## src/rtl/fft_frame_sched_if.sv

```systemverilog
// Stream bundle for fft_frame_sched: the sample input stream (s_*) and the
// FFT-bin output stream (m_*). The slave modport is the scheduler's view;
// the master modport is the view of whatever feeds samples and takes bins.
interface fft_frame_sched_if #(
   parameter int DATA_WIDTH = 16
) ();
   logic                    s_valid;
   logic [DATA_WIDTH-1:0]   s_data;
   logic                    s_ready;
   logic                    m_valid;
   logic                    m_ready;
   logic [4*DATA_WIDTH-1:0] m_data;
   logic [6:0]              m_index;
   logic                    m_last;

   modport slave (
      input  s_valid, s_data, m_ready,
      output s_ready, m_valid, m_data, m_index, m_last
   );

   modport master (
      output s_valid, s_data, m_ready,
      input  s_ready, m_valid, m_data, m_index, m_last
   );
endinterface

```

## src/rtl/fft_frame_sched.sv

```systemverilog
// Frame sequencer and RAM-port arbiter for a 128-point in-place radix-2 FFT.
// LOAD writes real samples to RAM in bit-reversed order, START pulses the
// core, RUN hands the RAM ports to the core, DRAIN streams bins 0..127 out
// through a 2-entry FIFO. Optional RUN watchdog: define FFT_SCHED_TIMEOUT_EN.
module fft_frame_sched #(
   parameter int DATA_WIDTH  = 16,
   parameter int ADDR_WIDTH  = 8,
   parameter int TIMEOUT_CYC = 4096
) (
   input  logic                    clk,
   input  logic                    rst,
   input  logic                    cfg_auto,
   input  logic                    go,
   fft_frame_sched_if.slave        bus,
   output logic                    fft_start,
   input  logic                    fft_done,
   input  logic                    fft_wen,
   input  logic                    fft_ren,
   input  logic [ADDR_WIDTH-1:0]   fft_waddr,
   input  logic [ADDR_WIDTH-1:0]   fft_raddr,
   input  logic [4*DATA_WIDTH-1:0] fft_wdata,
   output logic                    ram_wen,
   output logic                    ram_ren,
   output logic [ADDR_WIDTH-1:0]   ram_waddr,
   output logic [ADDR_WIDTH-1:0]   ram_raddr,
   output logic [4*DATA_WIDTH-1:0] ram_wdata,
   input  logic [4*DATA_WIDTH-1:0] ram_rdata,
   output logic                    busy,
   output logic                    err_timeout
);
   localparam int W    = 4 * DATA_WIDTH;
   localparam int HALF = 2 * DATA_WIDTH;

   typedef enum logic [2:0] {IDLE, LOAD, START, RUN, DRAIN} state_t;

   state_t                state;
   logic [6:0]            ld_cnt;
   logic                  wen_q;
   logic [ADDR_WIDTH-1:0] waddr_q;
   logic [W-1:0]          wdata_q;
   logic [7:0]            rd_cnt;
   logic                  rdv_q;
   logic [W-1:0]          fifo_mem [2];
   logic                  wr_ptr;
   logic                  rd_ptr;
   logic [1:0]            occ;
   logic [6:0]            out_idx;
   logic                  pop;
   logic                  issue;
   logic [2:0]            pending;

   function automatic logic [6:0] bitrev7(input logic [6:0] x);
      for (int i = 0; i < 7; i++) bitrev7[i] = x[6-i];
   endfunction

   assign busy        = (state != IDLE);
   assign bus.s_ready = (state == LOAD);
   assign bus.m_valid = (occ != 2'd0);
   assign bus.m_data  = fifo_mem[rd_ptr];
   assign bus.m_index = out_idx;
   assign bus.m_last  = bus.m_valid && (out_idx == 7'd127);
   assign pop         = bus.m_valid && bus.m_ready;

   // Reads still owed to the FIFO after this cycle: entries kept plus the one landing now.
   assign pending = 3'(occ) + 3'(rdv_q) - 3'(pop);
   assign issue   = (state == DRAIN) && !rd_cnt[7] && (pending < 3'd2);

`ifdef FFT_SCHED_TIMEOUT_EN
   logic [15:0] tmo_cnt;
   logic        err_q;
   assign err_timeout = err_q;
`else
   // Tied low; the comparison is constant-false for any legal limit.
   assign err_timeout = (TIMEOUT_CYC < 0);
`endif

   // Frame sequencer: state, load-side write register, start pulse, watchdog.
   always_ff @(posedge clk or posedge rst) begin
      if (rst) begin
         state     <= IDLE;
         ld_cnt    <= '0;
         wen_q     <= 1'b0;
         waddr_q   <= '0;
         wdata_q   <= '0;
         fft_start <= 1'b0;
`ifdef FFT_SCHED_TIMEOUT_EN
         tmo_cnt   <= '0;
         err_q     <= 1'b0;
`endif
      end else begin
         // NOTE: state is updated with <= so every branch below reads the
         // pre-edge values; a blocking '=' here would create order-dependent races.
         fft_start <= 1'b0;
         wen_q     <= 1'b0;
         waddr_q   <= '0;
         wdata_q   <= '0;
`ifdef FFT_SCHED_TIMEOUT_EN
         err_q     <= 1'b0;
         tmo_cnt   <= (state == RUN) ? tmo_cnt + 16'd1 : 16'd0;
`endif
         case (state)
            IDLE: begin
               if (go) begin
                  state  <= LOAD;
                  ld_cnt <= '0;
               end
            end
            LOAD: begin
               if (bus.s_valid) begin
                  wen_q   <= 1'b1;
                  waddr_q <= ADDR_WIDTH'(bitrev7(ld_cnt));
                  wdata_q <= {{HALF{1'b0}},
                              {(HALF-DATA_WIDTH){bus.s_data[DATA_WIDTH-1]}}, bus.s_data};
                  ld_cnt  <= ld_cnt + 7'd1;
                  if (ld_cnt == 7'd127) begin
                     state     <= START;
                     fft_start <= 1'b1;
                  end
               end
            end
            START: state <= RUN;
            RUN: begin
               if (fft_done) begin
                  state <= DRAIN;
`ifdef FFT_SCHED_TIMEOUT_EN
               end else if (tmo_cnt == 16'(TIMEOUT_CYC - 1)) begin
                  state <= IDLE;
                  err_q <= 1'b1;
`endif
               end
            end
            DRAIN: begin
               if (pop && out_idx == 7'd127) begin
                  state  <= cfg_auto ? LOAD : IDLE;
                  ld_cnt <= '0;
               end
            end
            default: state <= IDLE;
         endcase
      end
   end

   // Drain datapath: read address counter, read-latency tracker, 2-entry output FIFO.
   always_ff @(posedge clk or posedge rst) begin
      if (rst) begin
         rd_cnt  <= '0;
         rdv_q   <= 1'b0;
         wr_ptr  <= 1'b0;
         rd_ptr  <= 1'b0;
         occ     <= '0;
         out_idx <= '0;
         // NOTE: the two FIFO words are cleared so m_data reads 0 out of reset;
         // a deep RAM would normally be left unreset.
         for (int i = 0; i < 2; i++) fifo_mem[i] <= '0;
      end else begin
         rdv_q <= issue;
         if (state != DRAIN) begin
            rd_cnt  <= '0;
            out_idx <= '0;
         end else begin
            if (issue) rd_cnt  <= rd_cnt + 8'd1;
            if (pop)   out_idx <= out_idx + 7'd1;
         end
         if (rdv_q) begin
            fifo_mem[wr_ptr] <= ram_rdata;
            wr_ptr           <= ~wr_ptr;
         end
         if (pop) rd_ptr <= ~rd_ptr;
         occ <= occ + 2'(rdv_q) - 2'(pop);
      end
   end

   // RAM port arbiter: core owns the ports in RUN, the sequencer otherwise.
   always_comb begin
      // NOTE: every output gets a default first so no path leaves one unassigned (no latch).
      ram_wen   = 1'b0;
      ram_ren   = 1'b0;
      ram_waddr = '0;
      ram_raddr = '0;
      ram_wdata = '0;
      case (state)
         RUN: begin
            ram_wen   = fft_wen;
            ram_ren   = fft_ren;
            ram_waddr = fft_waddr;
            ram_raddr = fft_raddr;
            ram_wdata = fft_wdata;
         end
         DRAIN: begin
            ram_ren   = issue;
            ram_raddr = ADDR_WIDTH'(rd_cnt[6:0]);
         end
         default: begin
            ram_wen   = wen_q;
            ram_waddr = waddr_q;
            ram_wdata = wdata_q;
         end
      endcase
   end
endmodule

```

## src/flat_wrapper.sv

```systemverilog
// flat-port wrapper written by rule: the top's interface ports become plain ports
module fft_frame_sched_flat 
#(
   parameter int DATA_WIDTH  = 16,
   parameter int ADDR_WIDTH  = 8,
   parameter int TIMEOUT_CYC = 4096
)
  (clk, rst, cfg_auto, go, fft_start, fft_done, fft_wen, fft_ren, fft_waddr, fft_raddr, fft_wdata, ram_wen, ram_ren, ram_waddr, ram_raddr, ram_wdata, ram_rdata, busy, err_timeout, bus_s_valid, bus_s_data, bus_m_ready, bus_s_ready, bus_m_valid, bus_m_data, bus_m_index, bus_m_last);
  fft_frame_sched_if #(.DATA_WIDTH(DATA_WIDTH)) bus_i ();
  input  logic clk;
  input  logic rst;
  input  logic cfg_auto;
  input  logic go;
  output logic fft_start;
  input  logic fft_done;
  input  logic fft_wen;
  input  logic fft_ren;
  input  logic [ADDR_WIDTH-1:0] fft_waddr;
  input  logic [ADDR_WIDTH-1:0] fft_raddr;
  input  logic [4*DATA_WIDTH-1:0] fft_wdata;
  output logic ram_wen;
  output logic ram_ren;
  output logic [ADDR_WIDTH-1:0] ram_waddr;
  output logic [ADDR_WIDTH-1:0] ram_raddr;
  output logic [4*DATA_WIDTH-1:0] ram_wdata;
  input  logic [4*DATA_WIDTH-1:0] ram_rdata;
  output logic busy;
  output logic err_timeout;
  input wire logic [$bits(bus_i.s_valid)-1:0] bus_s_valid;
  input wire logic [$bits(bus_i.s_data)-1:0] bus_s_data;
  input wire logic [$bits(bus_i.m_ready)-1:0] bus_m_ready;
  output wire logic [$bits(bus_i.s_ready)-1:0] bus_s_ready;
  output wire logic [$bits(bus_i.m_valid)-1:0] bus_m_valid;
  output wire logic [$bits(bus_i.m_data)-1:0] bus_m_data;
  output wire logic [$bits(bus_i.m_index)-1:0] bus_m_index;
  output wire logic [$bits(bus_i.m_last)-1:0] bus_m_last;
  assign bus_i.s_valid = bus_s_valid;
  assign bus_i.s_data = bus_s_data;
  assign bus_i.m_ready = bus_m_ready;
  assign bus_s_ready = bus_i.s_ready;
  assign bus_m_valid = bus_i.m_valid;
  assign bus_m_data = bus_i.m_data;
  assign bus_m_index = bus_i.m_index;
  assign bus_m_last = bus_i.m_last;
  fft_frame_sched #(.DATA_WIDTH(DATA_WIDTH), .ADDR_WIDTH(ADDR_WIDTH), .TIMEOUT_CYC(TIMEOUT_CYC)) u_core (.clk(clk), .rst(rst), .cfg_auto(cfg_auto), .go(go), .bus(bus_i), .fft_start(fft_start), .fft_done(fft_done), .fft_wen(fft_wen), .fft_ren(fft_ren), .fft_waddr(fft_waddr), .fft_raddr(fft_raddr), .fft_wdata(fft_wdata), .ram_wen(ram_wen), .ram_ren(ram_ren), .ram_waddr(ram_waddr), .ram_raddr(ram_raddr), .ram_wdata(ram_wdata), .ram_rdata(ram_rdata), .busy(busy), .err_timeout(err_timeout));
endmodule
```

## config.mk

```make
export PLATFORM = ihp-sg13g2
export DESIGN_NAME = fft_frame_sched_flat
export DESIGN_NICKNAME = d
export VERILOG_FILES = /design/src/rtl/fft_frame_sched_if.sv /design/src/rtl/fft_frame_sched.sv /design/src/flat_wrapper.sv
export SDC_FILE = /design/constraint.sdc
export NUM_CORES = 1
export LEC_CHECK = 0
export BUFFER_PORTS_ARGS = -buffer_cell sg13g2_buf_2
export CELL_PAD_IN_SITES_DETAIL_PLACEMENT = 0
export CELL_PAD_IN_SITES_GLOBAL_PLACEMENT = 1
export CORE_MARGIN = 20
export CORE_UTILIZATION = 43
export CTS_CLUSTER_DIAMETER = 100
export DETAILED_ROUTE_END_ITERATION = 6
export PLACE_DENSITY_LB_ADDON = 0.12
export SLEW_MARGIN = 40
export SYNTH_ARGS = -nofsm -noshare
export SYNTH_HDL_FRONTEND = slang
export SYNTH_SLANG_ARGS = --single-unit
```

## constraint.sdc

```tcl
create_clock -name clk -period 9.11 [get_ports clk]
set_input_delay 1.3665 -clock clk [delete_from_list [all_inputs] [get_ports clk]]
set_output_delay 1.3665 -clock clk [all_outputs]
set_load 0.01 [all_outputs]
```

Yosys cells after proc, flatten, opt, wreduce, memory -nomap -nowiden --
Index checks and enable logic that the tools add are counted.
Storage, ports and cells: bits in registers 232, bits of input ports 169, output and inout port bits 159
Operators by class: $add $sub $neg 7, order comparisons 4, eq/ne operators 12, muxes and demuxes 35, bitwise gates (word level) 4, reduce and logical (&&, ||, !) cells 15
Operator list (count):
- $mux W64 | 5
- $bwmux W128 | 1
- $pmux W64 S2 | 1
- $demux W64 S1 | 1
- $mux W7 | 6
- $mux W32 | 1
- $pmux W8 S2 | 2
- $mux W8 | 3
- $pmux W7 S3 | 1
- $mux W3 | 5
- $pmux W3 S5 | 1
- $add A7 B1 Y7 const B | 2
- $eq A7 B7 Y1 const B | 2
- $add A8 B1 Y8 const B | 1
- $ne A2 B2 Y1 const B | 4
- $eq A3 B2 Y1 const B | 2
- $logic_and A1 B1 Y1 | 6
- $mux W1 | 6
- $reduce_bool A2 Y1 | 3
- $reduce_bool A3 Y1 | 2
- $reduce_and A5 Y1 | 1
- $ge A2 B2 Y1 const B | 2
- $not A1 Y2 | 2
- $pmux W1 S2 | 2
- 14 further kinds | 15

Longest topological paths before layout --
Gate-level depths: netlist of run 1.
depth after elaboration 7, depth in mapped cells 9, mapped depth without buffers 7

Worst setup path before layout of run 1 --
OpenSTA, ideal clock, no wires.
kind input -> output, start point input bus_m_ready, end point output ram_ren, arrival 1.908 ns, data required time 7.744 ns, slack 5.836 ns, stages 6, buffers on the path 1, path through inv_1 > o21ai_1 > buf_1 > nand3_1 > nor2_1 > a21o_1
Between the ends: longest elaborated chain between the ends 5
RTL lines:
- from (decl) | RTL line flat_wrapper.sv:31 | input wire logic [$bits(bus_i.m_ready)-1:0] bus_m_ready;
- $logic_and A1 B1 Y1 | RTL line fft_frame_sched.sv:62 | assign pop = bus.m_valid && bus.m_ready;
- $sub A3 B1 Y3 | RTL line fft_frame_sched.sv:65 | assign pending = 3'(occ) + 3'(rdv_q) - 3'(pop);
- $lt A3 B2 Y1 | RTL line fft_frame_sched.sv:66 | assign issue = (state == DRAIN) && !rd_cnt[7] && (pending < 3'd2);
- $logic_and A1 B1 Y1 | RTL line fft_frame_sched.sv:66
- via u_core.issue | RTL line fft_frame_sched.sv:49 | logic issue;
- $pmux W1 S2 | RTL line fft_frame_sched.sv:181 | case (state)
- to (decl) | RTL line flat_wrapper.sv:22 | output logic ram_ren;
The timed path passes the listed nets, and every way through them passes these cells.

Final worst setup path of run 1 --
Same ends and word-level chain as after synthesis.

==> results of run 1 <==
## cells in the mapped netlist
cell,n
nand2b_1,5
nor2_2,3
a21o_1,24
nand2b_2,2
buf_8,2
and4_1,1
nor4_1,1
nand2_1,12
o21ai_1,10
and3_1,1
nor4_2,1
nand2_2,1
tielo,1
nor2b_1,2
inv_1,43
dfrbpq_1,183
nor2_1,23
a22oi_1,30
xor2_1,10
inv_4,1
nand4_1,4
nor2b_2,1
xnor2_1,7
buf_1,21
a21oi_1,9
nand3_1,10
buf_4,4
buf_2,20
a221oi_1,1
or2_1,2
nor3_1,4
mux2_1,194
and2_1,63
## worst paths after layout
| kind | to | from |
|---|---|---|
| worst min register to register | u_core.wr_ptr | u_core.wr_ptr |
| min in group asynchronous | u_core.fifo_mem[114] | rst |
| worst max register to register | u_core.fifo_mem[77] | u_core.rdv_q |
| worst max-delay path | ram_ren | bus_m_ready |
| worst min-delay path | u_core.wr_ptr | u_core.wr_ptr |
| max in group asynchronous | u_core.fifo_mem[86] | rst |
## layout by cell type (no fill, tap or decap), drive strengths merged, types with 2 or more instances in the layout
cell    synthesis  routed
nor2b           3       3
dfrbpq        183     183
a21o           24      24
o21ai          10      10
a21oi           9       9
mux2          194     194
a22oi          30      30
nand4           4       4
inv            44      53
nand2          13      13
xor2           10      10
nand3          10      10
xnor2           7       7
nor4            2       2
and2           63      63
buf            47     456
nand2b          7       7
nor3            4       4
nor2           26      26
or2             2       2
## cell type report
class                      count  area, um^2  share of cell area (%)
clock buffer                  49        1500                    7.47
clock inverter                 9        49.0                   0.243
inverter                      44         245                    1.22
multi-input combinational    421        5810                    28.9
sequential                   183        8960                    44.5
tie                            1        7.26                  0.0361
timing repair buffer         407        3550                    17.6
## cells by family after synthesis
family                    share of synthesized area, %
muxes                                             22.8
xor gates and xnor gates                          1.60
buffers and inverters                             4.42
AOI/OAI and AO/OA                                 5.28
DFF                                               58.0
and+or+nand+nor                                   7.91
other                                           0.0469
## sequential cells by signal, indices dropped and copies added, names as in the netlist
| name | flops |
|---|---|
| u_core.ld_cnt | 7 |
| u_core.wen_q | 1 |
| u_core.fft_start | 1 |
| u_core.wdata_q | 16 |
| u_core.wr_ptr | 1 |
| u_core.waddr_q | 7 |
| u_core.rdv_q | 1 |
| u_core.occ | 2 |
| u_core.fifo_mem | 128 |
| u_core.rd_cnt | 8 |
| u_core.bus.m_index | 7 |
| u_core.state | 3 |
| u_core.rd_ptr | 1 |
## power breakdown
| part | switching [mW] | internal (mW) | total (mW) |
|---|---|---|---|
| Sequential | 0.0180 | 1.12 | 1.14 |
| Clock | 0.248 | 0.524 | 0.773 |
| Combinational | 0.0806 | 0.0943 | 0.175 |
## critical path, cell delays in order
cell and delay, ns:
buf_2 0.07, inv_1 0.05, o21ai_1 0.27, nand3_1 0.19
nor2_1 0.12, a21o_1 0.10, buf_2 0.09
## layer usage
layer	up-vias	routed length, um
Metal1	3369	-
Metal2	2892	18900
Metal3	22	17000
Metal4	0	157
Metal5	-	0
==> results_dict.tcl, run 1 <==
set metrics [dict create \
    finalWirelength_mm 36.1 \
    dp_cells 1056 \
    antenna_found_initial 0 \
    dieArea_mm2 0.0527 \
    grt_max_degree 17 \
    grt_pass1_wl_mm 51.9 \
    ff2ff_path_depth 7 \
    power.density_mw_per_mm2 104 \
    dpl.hpwl_mm 29.4 \
    num-nets-final 1276 \
    grt_usage_pct 8.75 \
    yosysTopAreaCell "dfrbpq_1" \
    root_buffer "buf_8" \
    hold_path_class "register to register" \
    final_util_pct 57.4 \
    metal4_usage_pct 0 \
    htree_num_levels 5 \
    finalCritPeriodShare_pct 39.7 \
    overflow 0 \
    ctsHoldBuffers 0 \
    whs_ns 0.284 \
    hold_viol_final 0 \
    yosys_warnings 1 \
    initial_core_util_pct 44.1 \
    postRouteAntennaNets 0 \
    ctsLongestPathBuffers 3 \
    pre_cts_ws_ns 5.51 \
    antennaDiodeCount 0 \
    port_buffers 326 \
    ioPinCount 328 \
    setup_violations 0 \
    synth.area.top_cells "dfrbpq_1, mux2_1, and2_1, a22oi_1, a21o_1" \
    grt_use_metal3_pct 14.8 \
    endpoint_kind "output pin" \
    fin_area_mm2 0.0201 \
    grtUsagemetal2_pct 20.7 \
    n_tap_cell 0 \
    fp.dieW_um 230 \
    wire_per_inst_um 32.4 \
    num_rows 49 \
    cts.repair.resized 0 \
    cts_made_buffers 49 \
    ir_drop_uv 2140 \
    syn-cell-area_mm2 0.0155 \
    period_needed_ns 3.62 \
    synth_seq_cells 183 \
    ys_seq_area_share_pct 58.0 \
    arrival_ns 2.25 \
    netlist_instances 696 \
    crit_path_start_kind "input port" \
    instances_no_fill 1114 \
    clkSinkCount 183 \
    drtIter0Drc 254 \
    worstSetupPathType "input port to output pin" \
    worst_slack_ns 5.49 \
    rsz0062_at_grt "false" \
    total_power_mw 2.09 \
    worstMarginPinSlew_ns 0.446 \
    setup_tns_ns 0 \
    drv_cap 0 \
    gp_congestion 0.567 \
    drt-pass1-iter-count 4 \
    fillCellCount 1858 \
    drive_gt1_share_pct 34.5 \
    holdPathStages 1 \
    clock_skew_ns 0.00391 \
    slew-limit-headroom_pct 82.2 \
    num_vias 6283 \
    drc 0 \
    placed_area_mm2 0.0186 \
    critPathMaxFanout 7 \
    clock_latency_ns 0.37 \
    leakage_nw 1080 \
    area.growth.synth_to_final_pct 30.1 \
    post-cts-setup-buffers 0 \
    crit_required_ns 7.74 \
    final_max_slew_viol_count 0 \
    fmax_mhz 276 \
    routed_via_density 5.64 \
    dieHeight_um 230 \
    syn_area_per_cell_um2 22.2 \
    cts_tree "done" \
    status "finished with violations" \
    reg2reg_slack_ns 6.85 \
    top_usage_layer "Metal2" \
    grt_pass1_vias 6968 \
    fp.coreArea_mm2 0.0350 \
    synthDistinctLibCells 33 \
    clk_pin_slew_ns 0.03 \
    drv_fanout 1 \
    netlist.area_leader.share_pct 58.0 \
    syn_nets 865 \
    violations "max-fanout violations" \
]
No activity file was read; power rests on OpenSTA's default activity.
==> inputs of run 2 (changes only) <==
--- a/config.mk
+++ b/config.mk
@@ -5,11 +5,12 @@
 export SDC_FILE = /design/constraint.sdc
 export NUM_CORES = 1
 export LEC_CHECK = 0
+export ABC_AREA = 1
 export BUFFER_PORTS_ARGS = -buffer_cell sg13g2_buf_2
 export CELL_PAD_IN_SITES_DETAIL_PLACEMENT = 0
 export CELL_PAD_IN_SITES_GLOBAL_PLACEMENT = 1
 export CORE_MARGIN = 20
-export CORE_UTILIZATION = 43
+export CORE_UTILIZATION = 40
 export CTS_CLUSTER_DIAMETER = 100
 export DETAILED_ROUTE_END_ITERATION = 6
 export PLACE_DENSITY_LB_ADDON = 0.12
==> constraint.sdc (replaced) <==
create_clock -name clk -period 3.8 [get_ports clk]
set_input_delay 0.57 -clock clk [delete_from_list [all_inputs] [get_ports clk]]
set_output_delay 0.57 -clock clk [all_outputs]
set_load 0.01 [all_outputs]
==> run 2 against run 1 <==
  * The run still ends with max-fanout violations unresolved
  * Power grew to 3.4 times the previous value
  * Sequential power rose to 3.0 times the previous value
  * Clock-buffer cell count did not move
  * Clock power grew 140%
  * Largest cell class unchanged
  * Combinational power rose to 11 times the previous value
  * Highest routed layer unchanged
  * Critical path depth is 2 higher
  * Largest power group unchanged
  * First-iteration DRC count up 25%
  * Final area rose by 2.8%
  * Setup slack got worse by 4.1 ns
  * Global-route usage is 0.17 points lower
  * Clock skew up 0.014 ns
  * Sequential share of layout area fell by 1.2 points
==> results_dict.tcl, run 2 <==
set metrics [dict create \
    drc 0 \
    antenna_found_initial 0 \
    synth_seq_cells 183 \
    num_rows 52 \
    cts_tree "done" \
    instances_no_fill 1401 \
    grtUsagemetal2_pct 20.6 \
    leakage_nw 1290 \
    synth.most_common_cell "nand2_1" \
    violations "max-fanout violations" \
    postRouteAntennaNets 0 \
    rsz0062_at_grt "false" \
    power.density_mw_per_mm2 348 \
    grt_pass1_vias 8046 \
    hp-start "u_core.wr_ptr" \
    reg2reg_slack_ns 2.17 \
    switchingPower_mw 1.77 \
    cts.repair.resized 0 \
    synthTopCellsByCount "nand2_1, o21ai_1, dfrbpq_1" \
    fin_area_mm2 0.0207 \
    holdPathEnd "u_core.wr_ptr" \
    dieHeight_um 241 \
    yosys_warnings 1 \
    power_frac_seq_pct 47.9 \
    worstMarginPinSlew_ns 0.357 \
    fillCellCount 2320 \
    fp.dieW_um 241 \
    num_vias 7617 \
    hold_viol_final 0 \
    antennaDiodeCount 0 \
    post-cts-setup-buffers 0 \
    crit_path_start_kind "register" \
    critPathSlowestCell "nor3_1" \
    worstReg2RegStart "u_core.rdv_q" \
    drv_cap 0 \
    p_clk_share_pct 26.0 \
    dp_cells 1343 \
    overflow 0 \
    cp_common_cell "buf_1" \
    syn_area_per_cell_um2 16.5 \
    htree_num_levels 5 \
    switching_share_pct 24.6 \
    placed_area_mm2 0.0191 \
    clock_latency_ns 0.38 \
    initial_core_util_pct 40.9 \
    synth.area.top_cells "dfrbpq_1, o21ai_1, nand2_1, mux2_1, inv_1" \
    final_cell_mix "buf_2, nand2_1, o21ai_1" \
    top_usage_layer "Metal2" \
    worst_slack_ns 1.37 \
    num-nets-final 1563 \
    ys_seq_area_share_pct 55.7 \
    n_tap_cell 0 \
    hold_path_class "register to register" \
    dieArea_mm2 0.0579 \
    arrival_ns 1.86 \
    final_max_slew_viol_count 0 \
    crit_required_ns 3.23 \
    drt-pass1-iter-count 4 \
    root_buffer "buf_8" \
    synthDistinctLibCells 30 \
    internal-power_mw 5.42 \
    largest_register "u_core.fifo_mem" \
    grt_usage_pct 8.59 \
    ff2ff_path_depth 8 \
    ctsLongestPathBuffers 3 \
    finalWirelength_mm 38.7 \
    endpoint_kind "output pin" \
    area.growth.synth_to_final_pct 28.6 \
    p_comb_share_pct 26.2 \
    ioPinCount 328 \
    pre_cts_ws_ns 1.74 \
    r2r-end "u_core.fifo_mem[2]" \
    syn_nets 1144 \
    ctsHoldBuffers 0 \
    clock_skew_ns 0.0180 \
    holdPathStages 1 \
    grt_use_metal3_pct 14.3 \
    reg_top3 "u_core.fifo_mem (128), u_core.wdata_q (16), u_core.rd_cnt (8)" \
    status "finished with violations" \
    grt_pass1_wl_mm 57.6 \
    finalCritPeriodShare_pct 64.0 \
    clkSinkCount 183 \
    netlist.area_leader.share_pct 55.7 \
    setup_violations 0 \
    path_cells "inv_4 > nor3_1 > inv_2 > buf_1 > buf_1 > buf_1 > buf_1 > nor2b_1 > buf_2" \
    metal4_usage_pct 0.0752 \
    setup_tns_ns 0 \
    cts_made_buffers 49 \
    synthFlopType "dfrbpq_1" \
    period_needed_ns 2.43 \
    syn-cell-area_mm2 0.0161 \
    routed_via_density 5.44 \
    drv_fanout 1 \
    clk_pin_slew_ns 0.03 \
    dpl.hpwl_mm 31.7 \
    drive_gt1_share_pct 28.8 \
    worstSetupPathType "register to output pin" \
    wire_per_inst_um 27.7 \
    drtIter0Drc 317 \
    yosysTopAreaCell "dfrbpq_1" \
    slowest_delay_ns 0.30 \
    grt_max_degree 17 \
    largest_reg_flops 128 \
    fmax_mhz 411 \
    port_buffers 326 \
    slew-limit-headroom_pct 85.8 \
    final_common_cell "buf_2" \
    gp_congestion 0.685 \
    ir_drop_uv 8490 \
    critPathMaxFanout 8 \
    netlist_instances 975 \
    fp.coreArea_mm2 0.0393 \
]
==> run 2: cell types whose count changed after synthesis, sizes merged, moves of 7 or more <==
cell,delta
mux2,-130
inv,+93
o21ai,+177
nand3,+10
and2,-61
nand2,+186
nor2b,+56
a22oi,-29
a21o,-16
buf,+12
xor2,-7
==> run 2: per-stage QoR <==
step	power (mW)	utilization [%]	hold WS, ns
2_1_floorplan	4.59	-	0.256
3_3_place_gp	5.38	48.7	0.271
3_5_place_dp	5.39	48.7	0.272
4_1_cts	7.28	52.6	0.279
5_1_grt	7.55	52.6	0.284
6_report	7.20	52.6	0.280
==> run 2: critical path, delay by kind of cell (launching register included) <==
kind	cells	cell delay, ns
and+or+nand+nor	2	0.37
DFF	1	0.21
buffers and inverters	7	0.89
==> run 2: cell type report <==
class | instances | area [um^2] | share of cell area (%)
multi-input cells | 595 | 5710 | 27.6
inverters | 137 | 766 | 3.70
flip-flops and latches | 183 | 8960 | 43.3
clock inverters | 9 | 49.0 | 0.237
tie cells | 1 | 7.26 | 0.0351
repair buffers | 427 | 3690 | 17.9
clock buffers | 49 | 1500 | 7.27
==> run 2: logic make-up after synthesis <==
group	synth area share [%]
AOI/OAI and AO/OA	11.8
buffers and inverters	8.76
DFF	55.7
and+or+nand+nor	16.1
xor gates and xnor gates	0.361
other	0.0451
muxes	7.22
==> run 2: how the worst max path moves through the flow <==
stage / start / end / slack (ns) / depth (start not counted)
floorplan: rst / u_core.bus.m_index[0] / 1.44 / 1
global placement: u_core.state[0] / ram_wdata[56] / 1.81 / 9
detailed placement: u_core.state[0] / ram_wdata[53] / 1.74 / 9
CTS: u_core.state[0] / ram_wdata[56] / 1.32 / 9
global route: u_core.state[0] / ram_wdata[53] / 1.16 / 9
finish: u_core.state[0] / ram_wdata[56] / 1.37 / 9
==> run 2: power groups by stage <==
| stage | logic (mW) | registers [mW] | clock network (mW) |
|---|---|---|---|
| 5_1_grt | 2.09 | 3.49 | 1.98 |
| 6_report | 1.88 | 3.45 | 1.87 |
| 2_1_floorplan | 1.18 | 3.42 | 0 |
| 3_5_place_dp | 1.92 | 3.47 | 0 |
| 3_3_place_gp | 1.92 | 3.46 | 0 |
| 4_1_cts | 1.93 | 3.45 | 1.90 |
==> run 2: routing by layer <==
layer / wire [um] / up-vias / part of all wire (%)
Metal1: - / 4088 / -
Metal2: 20400 / 3477 / 53
Metal3: 17900 / 52 / 46
Metal4: 404 / 0 / 1.0
Metal5: 0 / - / 0
